===== config.mk =====
export PLATFORM = asap7
export DESIGN_NAME = rr_bus_arbiter
export DESIGN_NICKNAME = d
export VERILOG_FILES = /design/src/rtl/rr_bus_arbiter.sv
export SDC_FILE = /design/constraint.sdc
export NUM_CORES = 1
export LEC_CHECK = 0
export ABC_AREA = 1
export ABC_CLOCK_PERIOD_IN_PS = 448
export BUFFER_PORTS_ARGS = -buffer_cell BUFx4_ASAP7_75t_R
export CAP_MARGIN = 10
export CORE_UTILIZATION = 35
export CORNER = WC
export DETAILED_ROUTE_END_ITERATION = 12
export PLACE_DENSITY_LB_ADDON = 0.1
export SLEW_MARGIN = 20
export SYNTH_ARGS = -nofsm -noshare
export SYNTH_HDL_FRONTEND = slang
export SYNTH_SLANG_ARGS = --single-unit

===== constraint.sdc =====
# times in ps, capacitances in fF
create_clock -name clk -period 448 [get_ports clk]
set_clock_uncertainty 20 [all_clocks]
set_input_delay 89.6 -clock clk [delete_from_list [all_inputs] [get_ports clk]]
set_output_delay 89.6 -clock clk [all_outputs]
set_load 1 [all_outputs]

===== src/rtl/rr_bus_arbiter.sv =====
// Round-robin arbiter granting one shared datapath resource to one of N requesters.
// Optional hold-time preemption is built when ARB_TIMEOUT_EN is defined.
module rr_bus_arbiter #(
  parameter int N        = 4,
  parameter int HOLD_MAX = 8
) (
  input  logic                 clk,
  input  logic                 rst,
  input  logic [N-1:0]         req,
  output logic [N-1:0]         gnt,
  output logic [$clog2(N)-1:0] sel,
  output logic                 busy,
  output logic                 preempt
);

  localparam int SW = $clog2(N);

  generate
    if (N < 2 || N > 16 || HOLD_MAX < 1 || HOLD_MAX > 255) begin : g_bad_param
      $error("rr_bus_arbiter: parameter out of legal range");
    end
  endgenerate

  typedef enum logic {IDLE, GRANT} state_t;

  state_t         state_reg, state_next;
  logic [SW-1:0]  owner_reg, owner_next;
  logic [SW-1:0]  ptr_reg, ptr_next;
  logic [SW-1:0]  sel_reg, sel_next;
  logic [N-1:0]   gnt_reg, gnt_next;
  logic [SW-1:0]  owner_inc;
  logic [SW-1:0]  win;
  logic           found;
  logic           rel;
  logic [SW-1:0]  cand [N];

`ifdef ARB_TIMEOUT_EN
  logic [7:0]     hcnt_reg, hcnt_next;
  logic           preempt_reg, preempt_next;
  logic           hold_expired;

  assign hold_expired = (hcnt_reg == 8'(HOLD_MAX - 1));
`endif

  // cand[k] is the requester index examined k-th, counting from ptr with wrap below N
  genvar gi;
  generate
    for (gi = 0; gi < N; gi++) begin : g_cand
      logic [SW:0] sum;
      assign sum      = {1'b0, ptr_reg} + (SW+1)'(gi);
      assign cand[gi] = (sum >= (SW+1)'(N)) ? SW'(sum - (SW+1)'(N)) : sum[SW-1:0];
    end
  endgenerate

  always_comb begin
    found = 1'b0;
    win   = '0;
    for (int k = 0; k < N; k++) begin
      if (!found && req[cand[k]]) begin
        found = 1'b1;
        win   = cand[k];
      end
    end
  end

  assign owner_inc = (owner_reg == SW'(N - 1)) ? '0 : owner_reg + SW'(1);

  always_comb begin
    state_next = state_reg;
    owner_next = owner_reg;
    ptr_next   = ptr_reg;
    sel_next   = sel_reg;
    gnt_next   = gnt_reg;
    rel        = 1'b0;
`ifdef ARB_TIMEOUT_EN
    preempt_next = 1'b0;
    hcnt_next    = hcnt_reg;
`endif
    case (state_reg)
      IDLE: begin
        if (found) begin
          state_next    = GRANT;
          owner_next    = win;
          sel_next      = win;
          gnt_next      = '0;
          gnt_next[win] = 1'b1;
`ifdef ARB_TIMEOUT_EN
          hcnt_next     = '0;
`endif
        end
      end
      GRANT: begin
        rel = !req[owner_reg];
`ifdef ARB_TIMEOUT_EN
        if (req[owner_reg] && hold_expired) begin
          rel          = 1'b1;
          preempt_next = 1'b1;
        end
        if (!rel) hcnt_next = hcnt_reg + 8'd1;
`endif
        // Releasing always passes through IDLE, giving the bus-turnaround cycle
        if (rel) begin
          state_next = IDLE;
          gnt_next   = '0;
          ptr_next   = owner_inc;
        end
      end
      default: state_next = IDLE;
    endcase
  end

  always_ff @(posedge clk or posedge rst) begin
    if (rst) begin
      state_reg <= IDLE;
      owner_reg <= '0;
      ptr_reg   <= '0;
      sel_reg   <= '0;
      gnt_reg   <= '0;
`ifdef ARB_TIMEOUT_EN
      hcnt_reg    <= '0;
      preempt_reg <= 1'b0;
`endif
    end else begin
      state_reg <= state_next;
      owner_reg <= owner_next;
      ptr_reg   <= ptr_next;
      sel_reg   <= sel_next;
      gnt_reg   <= gnt_next;
`ifdef ARB_TIMEOUT_EN
      hcnt_reg    <= hcnt_next;
      preempt_reg <= preempt_next;
`endif
    end
  end

  assign gnt  = gnt_reg;
  assign sel  = sel_reg;
  assign busy = |gnt_reg;
`ifdef ARB_TIMEOUT_EN
  assign preempt = preempt_reg;
`else
  assign preempt = 1'b0;
`endif

endmodule


Word level (Yosys, flattened, before mapping)
Index checks and enable logic that the tools add are counted.
Word-level totals
  bits in registers: 9
  input port bits: 6
  output and inout port bits: 8
  word-level logic and storage cells: 70
Operators by class
  $add $sub $neg: 8
  $lt $le $gt $ge: 11
  eq/ne operators: 3
  muxes and demuxes: 31
  bitwise logic cells: 2
  reductions and logical operators: 11
Operators with widths (count)
  2-bit by 3-bit less-than comparator with 1-bit output, second input constant: 6
  2-bit 2-to-1 mux: 9
  1-bit 2-to-1 mux: 12
  1-bit binary-select mux with 2-bit select: 5
  3-bit >= comparator, second input constant: 3
  4-bit 2-to-1 mux: 2
  4-bit case mux with 2 select lines: 1
  2-bit by 1-bit subtractor with 2-bit output, second input constant: 4
  2-bit by 2-bit adder with 3-bit output, second input constant: 2
  2-bit AND reduction: 3
  1-bit logical AND: 4
  2-bit inequality test, second input constant: 2
  4-bit OR reduction: 1
  2-bit by 1-bit adder with 3-bit output, second input constant: 1
  2-bit by 3-bit >= comparator with 1-bit output, second input constant: 1
  1-bit logical NOT: 3
  2-bit by 1-bit adder with 2-bit output, second input constant: 1
  1-bit demux with 2-bit select: 1
  2-bit equality test, second input constant: 1
  2-bit by 1-bit >= comparator with 1-bit output, second input constant: 1
  1-bit inverter: 2
  1-bit case mux with 2 select lines: 1

Depth between registers and ports, before layout
Gate-level depths: netlist (run 1).
  word-level depth: 20
  mapped depth: 10
  gate-level depth less buffers: 10

Least setup slack after synthesis (run 1)
OpenSTA, ideal clock, no wires.
  path kind: register -> register
  start: register ptr_reg[0]
  end: register gnt_reg[1], in the netlist gnt[1]
  library setup time: 37.7 ps
  arrival: 382.2 ps
  required time: 390.3 ps
  path slack: 8.1 ps
  stages on the path, launching flop included: 10
  path buffers: 0
  period minus slack after synthesis: 439.9 ps
  cell sequence: DFFASRHQNx1 INVx2 NAND2x1 NAND2x2 NOR2x2 NOR2x2 NAND2x2 NAND2x1 NAND3x2 OAI21x1
Between the ends
  cells in the longest elaborated chain, start to end: 20
  elaborated cells on any way between the ends: 46
  classes of those cells: add/sub (7); order compare (6); eq/ne (1); mux (24); reduce/logical (8)
Ends and longest elaborated chain
  start, declared: line 28  | logic [SW-1:0] ptr_reg, ptr_next;
  start signal, assigned: line 126  | ptr_reg <= ptr_next;
  branches (longest 20 deep; another with 2-bit by 1-bit adder with 3-bit output)
  end signal, assigned: line 128  | gnt_reg <= gnt_next;
  end, declared: line 30  | logic [N-1:0] gnt_reg, gnt_next;
Several ways; the timed one is not identified. The select of a mux whose other input is x is not followed.
A chain may end at the register's enable or synchronous reset.

Final worst setup path (run 1)
  start: register ptr_reg[0]
  end: register gnt_reg[3], in the netlist gnt[3]
The elaborated chain is that of the path after synthesis.

==> run_results.csv, run 1 <==
group,metric,value,unit
setup_path,critical-path-max-stage-delay,114,ps
setup_path,critPathMostFrequentCell,"NOR2x2",
setup_path,worstSetupPathType,"reg -> reg",
timing,period_minus_slack,444,ps
setup_path,cp-end-kind,"flip-flop",
setup_path,crit_family,"simple AND/OR/NAND/NOR gates",
global_routing,grt.total_usage,4.95,%
cts,cts.sinks,9,
cts,cts_root_buf,"BUFx2",
setup_path,cpMaxStageDelayCell,"DFFASRHQNx1",
power,clkPwrFrac,5.5,%
cts,cts_max_level,1,
synthesis,netlist_instances,112,
synthesis,avgSynthCellArea,0.127,µm²
floorplanning,die_h,8.37,µm
power,seq_power_share,14.3,%
synthesis,synth_ff_type,"DFFASRHQNx1",
timing,max_freq,2.25,GHz
floorplanning,start_util,36.2,%
power,power,0.248,mW
setup_path,cp.buffers_inverters,2,
synthesis,syn_area,14.2,µm²
timing,finalSetupTns,0,ps
routing,drcViolationCount,0,
floorplanning,core,39.2,µm²
cts,cts_tree,"done",
run,drv_cap,0,
setup_path,cp_max_fo,6,
routing,num_vias,975,
setup_path,path_cells,"BUFx3 -> NOR2x2 -> NOR2x2 -> NOR2x2 -> NOR2x2 -> NAND2x2 -> NOR2x2 -> INVx2 -> OAI21x1 -> OAI21x1",
timing,final_max_slew_viol_count,0,
timing,rsz0062_at_grt,"true",
cts,clock_latency,57,ps
global_routing,grt_pass1_wl,423,µm
cts,clock_path_buffers,2,
routing,ant_nets,0,
timing,whs,47.2,ps
finish,largest_reg_flops,4,
finish,final_util,45.9,%
global_routing,grt_max_degree,13,
finish,antenna_cells,0,
setup_path,startpoint_type,"flip-flop",
synthesis,yosysUniqueCellTypes,24,
placed_design,port_buffers,12,
timing,min_period_over_period,99.1,%
routing,routedWlPerCell,1.35,µm
floorplanning,num_rows,23,
power,leakage,173,nW
synthesis,yosysWarnings,1,
floorplanning,die_x,8.37,µm
placed_design,place_area,17.5,µm²
routing,dr.pass1.iters,2,
timing,slew_headroom,52.8,%
synthesis,synth-seq-cells,9,
timing,worst_pin_slew,151,ps
synthesis,synthArstFlopShare,100,%
power,p_int,0.120,mW
setup_path,critical_path_arrival,452,ps
cts,cts_buffers,3,
placed_design,hpwl,218,µm
floorplanning,die_area,70.0,µm²
floorplanning,ios,14,
power,peakVddDrop,3.38,mV
power,p_sw,0.128,mW
finish,synthToLayoutAreaGrowth,26.8,%
routing,viasPerCell,5.13,
timing,setup_viol,0,
power,p_comb_share,80.2,%
power,netSwitchingFraction,51.7,%
cts,cts.reportedPaths.clkPinSlew,28,ps
synthesis,yosysSeqAreaShare,24.0,%
placed_design,gp_congestion,0.494,
setup_path,crit_required,456,ps
finish,layout-drive-gt1-share,39.6,%
outcome,outcome,"complete, no violations",
timing,hold_viol,0,
power,power_per_cell_area,13800,nW/µm²
routing,drt_iter0_markers,25,
min_path,hp-class,"in -> async",
finish,nets,151,
global_routing,grt_pass1_vias,958,
global_routing,gr-total-overflow,0,
routing,totalWireLength,256,µm
finish,fin_area,18.0,µm²
[power groups by stage]
| stage | registers [mW] | logic, mW | clock network (mW) |
|---|---|---|---|
| final | 0.0355 | 0.199 | 0.0137 |
| after global routing | 0.0361 | 0.209 | 0.0144 |
| after CTS | 0.0353 | 0.198 | 0.0139 |
| after detailed placement | 0.0357 | 0.196 | 0 |
| after global placement | 0.0355 | 0.197 | 0 |
| after floorplan | 0.0370 | 0.161 | 0 |
[final timing paths]
| check | start | to | slack [ps] | cells past startpoint |
|---|---|---|---|---|
| setup / recovery | ptr_reg[0] | gnt[3] | 4 | 10 |
| hold / removal | rst | ptr_reg[1] | 47 | 2 |
| min in group clk | gnt[0] | gnt[0] | 95 | 3 |
| setup reg to reg | ptr_reg[0] | gnt[3] | 4 | 10 |
| max in group asynchronous | rst | gnt[2] | 331 | 2 |
| hold reg to reg | gnt[0] | gnt[0] | 95 | 3 |
[cell usage after synthesis (2+ instances only)]
library cell	number	area (µm²)
AND2x2	2	0.175
AO21x1	5	0.437
AOI21x1	5	0.583
BUFx6f	2	0.292
DFFASRHQNx1	9	3.41
INVx1	12	0.525
INVx2	3	0.175
NAND2x1	14	1.22
NAND2x2	6	0.875
NAND3x1	5	0.802
NOR2x1	10	0.875
NOR2x2	9	1.31
OA21x2	3	0.306
OAI21x1	16	1.87
XOR2x2	2	0.321
[worst register-to-register path, delay by kind of cell (launching register included)]
family / cells / stage delay, ps
buffers and inverters: 2 / 71
AOI/OAI and AO/OA: 2 / 50
DFF: 1 / 114
and+or+nand+nor: 6 / 160
[layer usage]
metal  track usage, %  routed length [µm]  vias up
M1                  -                   -      403
M2               11.2                 110      541
M3               9.80                 124       22
M4               1.88                  11        9
M5               1.27                  10        0
M6                  0                   0        0
M7                  0                   0        -
[through the flow]
stage	instances	worst slack, ps
after global placement	183	2.07
after global routing	190	-9.00
after detailed placement	183	-0.563
final	190	3.83
after floorplan	120	8.12
after CTS	188	2.96
[placed cells by master, fill, tap and decap left out, drive strengths merged]
cell | netlist | layout
AND2 | 3 | 3
AO21 | 5 | 5
AOI21 | 5 | 5
BUF | 4 | 28
DFFASRHQN | 9 | 9
INV | 16 | 16
NAND2 | 20 | 20
NAND3 | 6 | 6
NOR2 | 19 | 19
OA21 | 3 | 3
OAI21 | 16 | 16
OR4 | 1 | 1
TIEHI | 1 | 9
TIELO | 1 | 1
XNOR2 | 1 | 1
XOR2 | 2 | 2
[final cells by class]
type	instances	area (µm²)
fillers	240	21.2
multi-input cells	81	9.48
flip-flops and latches	9	3.41
repair buffers	24	2.27
well taps	46	1.34
inverters	16	0.773
tie cells	10	0.437
clock buffers	4	0.292
[repair_timing]
item | CTS | global route
setup endpoints to repair | 1 | 6
hold buffers | 0 | 0
gates cloned | 0 | 1
setup buffers | 1 | 1
gates resized for setup | 0 | 1
pin swaps | 0 | 1
[kinds of logic after synthesis]
logic type	count (synthesis)	share of synthesized area [%]
DFF	9	24.0
other	2	0.616
xor gates and xnor gates	3	3.39
and+or+nand+nor	49	40.9
AOI/OAI and AO/OA	29	22.5
buffers and inverters	20	8.62
Note: power is estimated with default switching activity, not from simulation.
==> run 2: changes to the inputs <==
==> constraint.sdc (replaced) <==
# times in ps, capacitances in fF
create_clock -name clk -period 448 [get_ports clk]
set_clock_uncertainty 20 [all_clocks]
set_input_delay 89.6 -clock clk [delete_from_list [all_inputs] [get_ports clk]]
set_output_delay 89.6 -clock clk [all_outputs]
set_load 10 [all_outputs]
==> run 2 against run 1 <==
Sequential share of layout area fell by 0.092 points. Power is 8.3% higher. Worst setup slack improved by 3.7 ps. Via count shrank 2.2%. Clock power is essentially flat. Hold slack improved by 2.2 ps. Sequential power up 2%. Non-clock buffer count grew 1. Combinational power up 10%. Maximum frequency is 0.84% higher. Critical endpoint is now gnt[2].
==> run_results.csv, run 2 (same netlist as run 1, synthesis figures left out) <==
group,metric,value,unit
min_path,hp-class,"in -> async",
setup_path,crit_path_start,"ptr_reg[0]",
routing,drcViolationCount,0,
setup_path,r2r_end,"gnt[2]",
finish,synthToLayoutAreaGrowth,27.4,%
setup_path,worstSetupPathType,"reg -> reg",
floorplanning,start_util,36.2,%
finish,fillers,218,
routing,ant_nets,0,
cts,clock_latency,57,ps
cts,cts_max_level,1,
timing,setup_viol,0,
global_routing,grt_max_degree,14,
timing,worst_pin_slew,145,ps
timing,final_max_slew_viol_count,0,
finish,layout_commonest_cell,"OAI21x1",
finish,antenna_cells,0,
power,peakVddDrop,3.62,mV
power,p_sw,0.148,mW
timing,min_period_over_period,98.3,%
placed_design,dp_slack,-0.243,ps
cts,clock_path_buffers,2,
routing,routedWlPerCell,1.31,µm
setup_path,crit_required,456,ps
cts,cts_buffers,3,
routing,totalWireLength,250,µm
cts,cts_root_buf,"BUFx2",
power,leakage,175,nW
setup_path,reg2reg_slack,8,ps
timing,rsz0062_at_grt,"true",
floorplanning,die_area,70.0,µm²
global_routing,grt_pass1_wl,415,µm
routing,drt_iter0_markers,6,
floorplanning,num_rows,23,
outcome,outcome,"complete, no violations",
placed_design,port_buffers,12,
power,p_int,0.121,mW
global_routing,gr-total-overflow,0,
finish,final_util,46.1,%
timing,period_minus_slack,440,ps
setup_path,critical_path_arrival,449,ps
finish,largest_reg_flops,4,
power,seq_power_share,13.5,%
routing,num_vias,954,
global_routing,grt_pass1_vias,905,
timing,slew_headroom,54.6,%
cts,postCtsHoldBufs,0,
run,drv_cap,0,
finish,layout-drive-gt1-share,40.7,%
power,clkPwrFrac,5.1,%
power,power_per_cell_area,14900,nW/µm²
floorplanning,die_h,8.37,µm
power,netSwitchingFraction,55.0,%
finish,seq_area,3.41,µm²
cts,cts.reportedPaths.clkPinSlew,28,ps
floorplanning,ios,14,
timing,timing.final.ws_setup,7.54,ps
timing,finalSetupTns,0,ps
cts,cts.sinks,9,
placed_design,gp_congestion,0.489,
cts,cts_tree,"done",
finish,multiInputGateArea,9.48,µm²
setup_path,startpoint_type,"flip-flop",
routing,dr.pass1.iters,2,
global_routing,grt.total_usage,4.86,%
floorplanning,core,39.2,µm²
finish,nets,152,
timing,max_freq,2.27,GHz
setup_path,cp_max_fo,7,
setup_path,reg2reg_depth,9,
setup_path,cp-end-kind,"flip-flop",
power,p_comb_share,81.5,%
power,power,0.269,mW
routing,viasPerCell,4.99,
finish,layout_common_cells,"OAI21x1 (16), NAND2x1 (14), BUFx2 (13), BUFx4 (12), INVx1 (11)",
setup_path,reg2reg_from,"ptr_reg[0]",
timing,hold_viol,0,
timing,whs,49.4,ps
floorplanning,die_x,8.37,µm
placed_design,hpwl,212,µm
[run 2: final cells by class]
class	instances	area share, %
multi-input cells	81	52.4
inverters	16	4.35
flip-flops and latches	9	18.9
clock buffers	4	1.61
tie cells	10	2.42
well taps	46	7.41
repair buffers	25	13.0
[run 2: what timing repair did]
action                     4_1_cts  5_1_grt
cloned                           0        1
gates resized for setup          0        1
setup endpoints to repair        2        6
setup buffers                    2        0
[run 2: how the worst max path moves through the flow]
stage | end | slack, ps | cells past startpoint
CTS | gnt[2] | 1 | 9
global placement | gnt[2] | 2 | 9
floorplan | ptr_reg[1] | 7 | 7
global route | gnt[2] | -8 | 10
detailed placement | gnt[2] | -0.2 | 9
finish | gnt[2] | 8 | 9
[run 2: per-layer routing]
layer / vias up / routed length (µm) / GRT usage [%]
M1: 405 / - / -
M2: 507 / 110 / 11.4
M3: 33 / 118 / 8.95
M4: 9 / 13 / 2.00
M5: 0 / 7 / 1.52
M6: 0 / 0 / 0
M7: - / 0 / 0
[run 2: per-stage QoR]
stage / instances / area (µm²)
floorplan: 120 / 14.6
global placement: 184 / 17.6
detailed placement: 184 / 17.6
CTS: 190 / 18.0
global route: 191 / 18.1
finish: 191 / 18.1
[run 2: worst max-delay path, cell delays in order (launching register included)]
cell         delay [ps]
DFFASRHQNx1         106
BUFx6f               42
XNOR2x2              67
OAI21x1              27
NAND2x2              29
NAND2x2              31
NOR2x2               23
INVx2                14
OAI21x1              27
OAI21x1              23
[run 2: power by group through the flow]
stage / clock [mW] / sequential, mW / combinational [mW]
final: 0.0136 / 0.0362 / 0.219
after global routing: 0.0146 / 0.0368 / 0.229
after CTS: 0.0140 / 0.0360 / 0.220
after detailed placement: 0 / 0.0365 / 0.217
after global placement: 0 / 0.0365 / 0.217
after floorplan: 0 / 0.0372 / 0.181
==> run 3: changes to the inputs <==
==> constraint.sdc (replaced) <==
# times in ps, capacitances in fF
create_clock -name clk -period 448 [get_ports clk]
set_clock_uncertainty 20 [all_clocks]
set_input_delay 44.8 -clock clk [delete_from_list [all_inputs] [get_ports clk]]
set_output_delay 44.8 -clock clk [all_outputs]
set_load 10 [all_outputs]
==> run 3 against run 2 <==
Core utilization is 0.15 points higher. Non-clock buffer count stayed put. Die area stayed put. Sequential cell count stayed put. Wire length is 0.40% lower. Combinational power is 2% higher. Register-to-register slack better by 3 ps. Design area is 0.32% higher. Critical path type unchanged. Critical endpoint is now gnt[1]. Largest cell class unchanged.
==> run_results.csv, run 3 (same netlist as run 1, synthesis figures left out) <==
group,metric,value,unit
placed_design,hpwl,214,µm
cts,cts_root_buf,"BUFx2",
floorplanning,start_util,36.2,%
floorplanning,die_area,70.0,µm²
global_routing,grt_max_degree,14,
cts,clock_latency,57,ps
setup_path,cp-end-kind,"flip-flop",
cts,cts.reportedPaths.clkPinSlew,28,ps
finish,layout_commonest_cell,"OAI21x1",
placed_design,dp.cells,184,
outcome,outcome,"complete, no violations",
power,leakage,176,nW
timing,worst_pin_slew,150,ps
cts,cts_tree,"done",
routing,num_vias,960,
timing,final_max_slew_viol_count,0,
floorplanning,die_x,8.37,µm
routing,totalWireLength,249,µm
routing,routedWlPerCell,1.30,µm
timing,timing.final.ws_setup,10.0,ps
cts,postCtsHoldBufs,0,
finish,largest_reg_flops,4,
routing,viasPerCell,5.03,
floorplanning,die_h,8.37,µm
routing,ant_nets,0,
power,power,0.272,mW
power,power_per_cell_area,15000,nW/µm²
cts,cts.sinks,9,
placed_design,port_buffers,12,
finish,stdcell_count,191,
setup_path,startpoint_type,"flip-flop",
floorplanning,num_rows,23,
setup_path,critical_path_arrival,445,ps
finish,fillers,217,
cts,clock_path_buffers,2,
finish,synthToLayoutAreaGrowth,27.8,%
setup_path,cp_max_fo,12,
timing,finalSetupTns,0,ps
global_routing,grt_pass1_vias,926,
global_routing,gr-total-overflow,0,
timing,setup_viol,0,
floorplanning,ios,14,
timing,hold_viol,0,
finish,layout_common_cells,"OAI21x1 (16), NAND2x1 (14), BUFx2 (13), BUFx4 (12), INVx1 (11)",
cts,cts_buffers,3,
timing,slew_headroom,53.0,%
timing,min_period_over_period,97.8,%
routing,drt_iter0_markers,10,
setup_path,crit_required,455,ps
cts,cts_max_level,1,
timing,period_minus_slack,438,ps
floorplanning,core,39.2,µm²
placed_design,place_area,17.6,µm²
finish,antenna_cells,0,
global_routing,grt.total_usage,4.78,%
placed_design,dp_slack,3.86,ps
run,drv_cap,0,
routing,dr.pass1.iters,2,
min_path,hp-class,"in -> async",
global_routing,grt_pass1_wl,409,µm
finish,fin_area,18.2,µm²
setup_path,worstSetupPathType,"reg -> reg",
setup_path,reg2reg_depth,8,
timing,max_freq,2.28,GHz
placed_design,gp_congestion,0.491,
routing,drcViolationCount,0,
finish,nets,152,
finish,layout-drive-gt1-share,41.4,%
timing,rsz0062_at_grt,"true",
power,peakVddDrop,3.36,mV
-- run 3: cell count changes in the layout (fill, tap and decap cells not counted) --
cell	change
NOR2x1	-1
NOR2x2	+1
-- run 3: final cells by class --
class,count,area (µm²),share of cell area (%)
sequential,9,3.41,18.8
tap,46,1.34,7.39
clock buffer,4,0.292,1.61
inverter,16,0.787,4.34
multi-input combinational,81,9.54,52.5
tie,10,0.437,2.41
timing repair buffer,25,2.35,12.9
-- run 3: metrics by stage --
step	hold slack, ps	utilization, %
6_report	6.22	46.3
5_1_grt	9.47	46.3
4_1_cts	4.18	45.5
3_5_place_dp	73.9	44.8
3_3_place_gp	73.1	44.8
2_1_floorplan	26.3	-
-- run 3: final timing paths --
| check | start | endpoint | slack (ps) |
|---|---|---|---|
| max in group asynchronous | rst | ptr_reg[0] | 371 |
| min | rst | sel[1] | 6 |
| min reg2reg | gnt[2] | gnt[2] | 94 |
| min in group clk | req[0] | state_reg | 93 |
| max | ptr_reg[0] | gnt[1] | 10 |
| max reg2reg | ptr_reg[0] | gnt[1] | 10 |
-- run 3: routing by layer --
metal	global-route usage [%]	up-vias	routed length [µm]
M6	0	0	0
M3	9.24	25	119
M7	0	-	0
M1	-	405	-
M5	1.21	0	7
M4	2.06	7	14
M2	10.9	523	108
-- run 3: where the power goes --
group	switching, mW	leakage [nW]	internal, mW	total (mW)
Combinational	0.135	151	0.0870	0.223
Clock	0.00632	3.77	0.00701	0.0133
Sequential	0.00703	20.7	0.0290	0.0360
-- run 3: worst max-delay path, stage by stage (launching register included) --
cell and delay, ps:
DFFASRHQNx1 106, BUFx6f 48, XOR2x2 60, OAI21x1 30, NAND2x2 36, NAND2x2 23, NAND2x1 34, NAND3x2 26
OAI21x1 23
-- run 3: timing repair --
action / 4_1_cts / 5_1_grt
resized for setup: 0 / 1
setup buffers: 0 / 3
setup endpoints to repair: 0 / 5
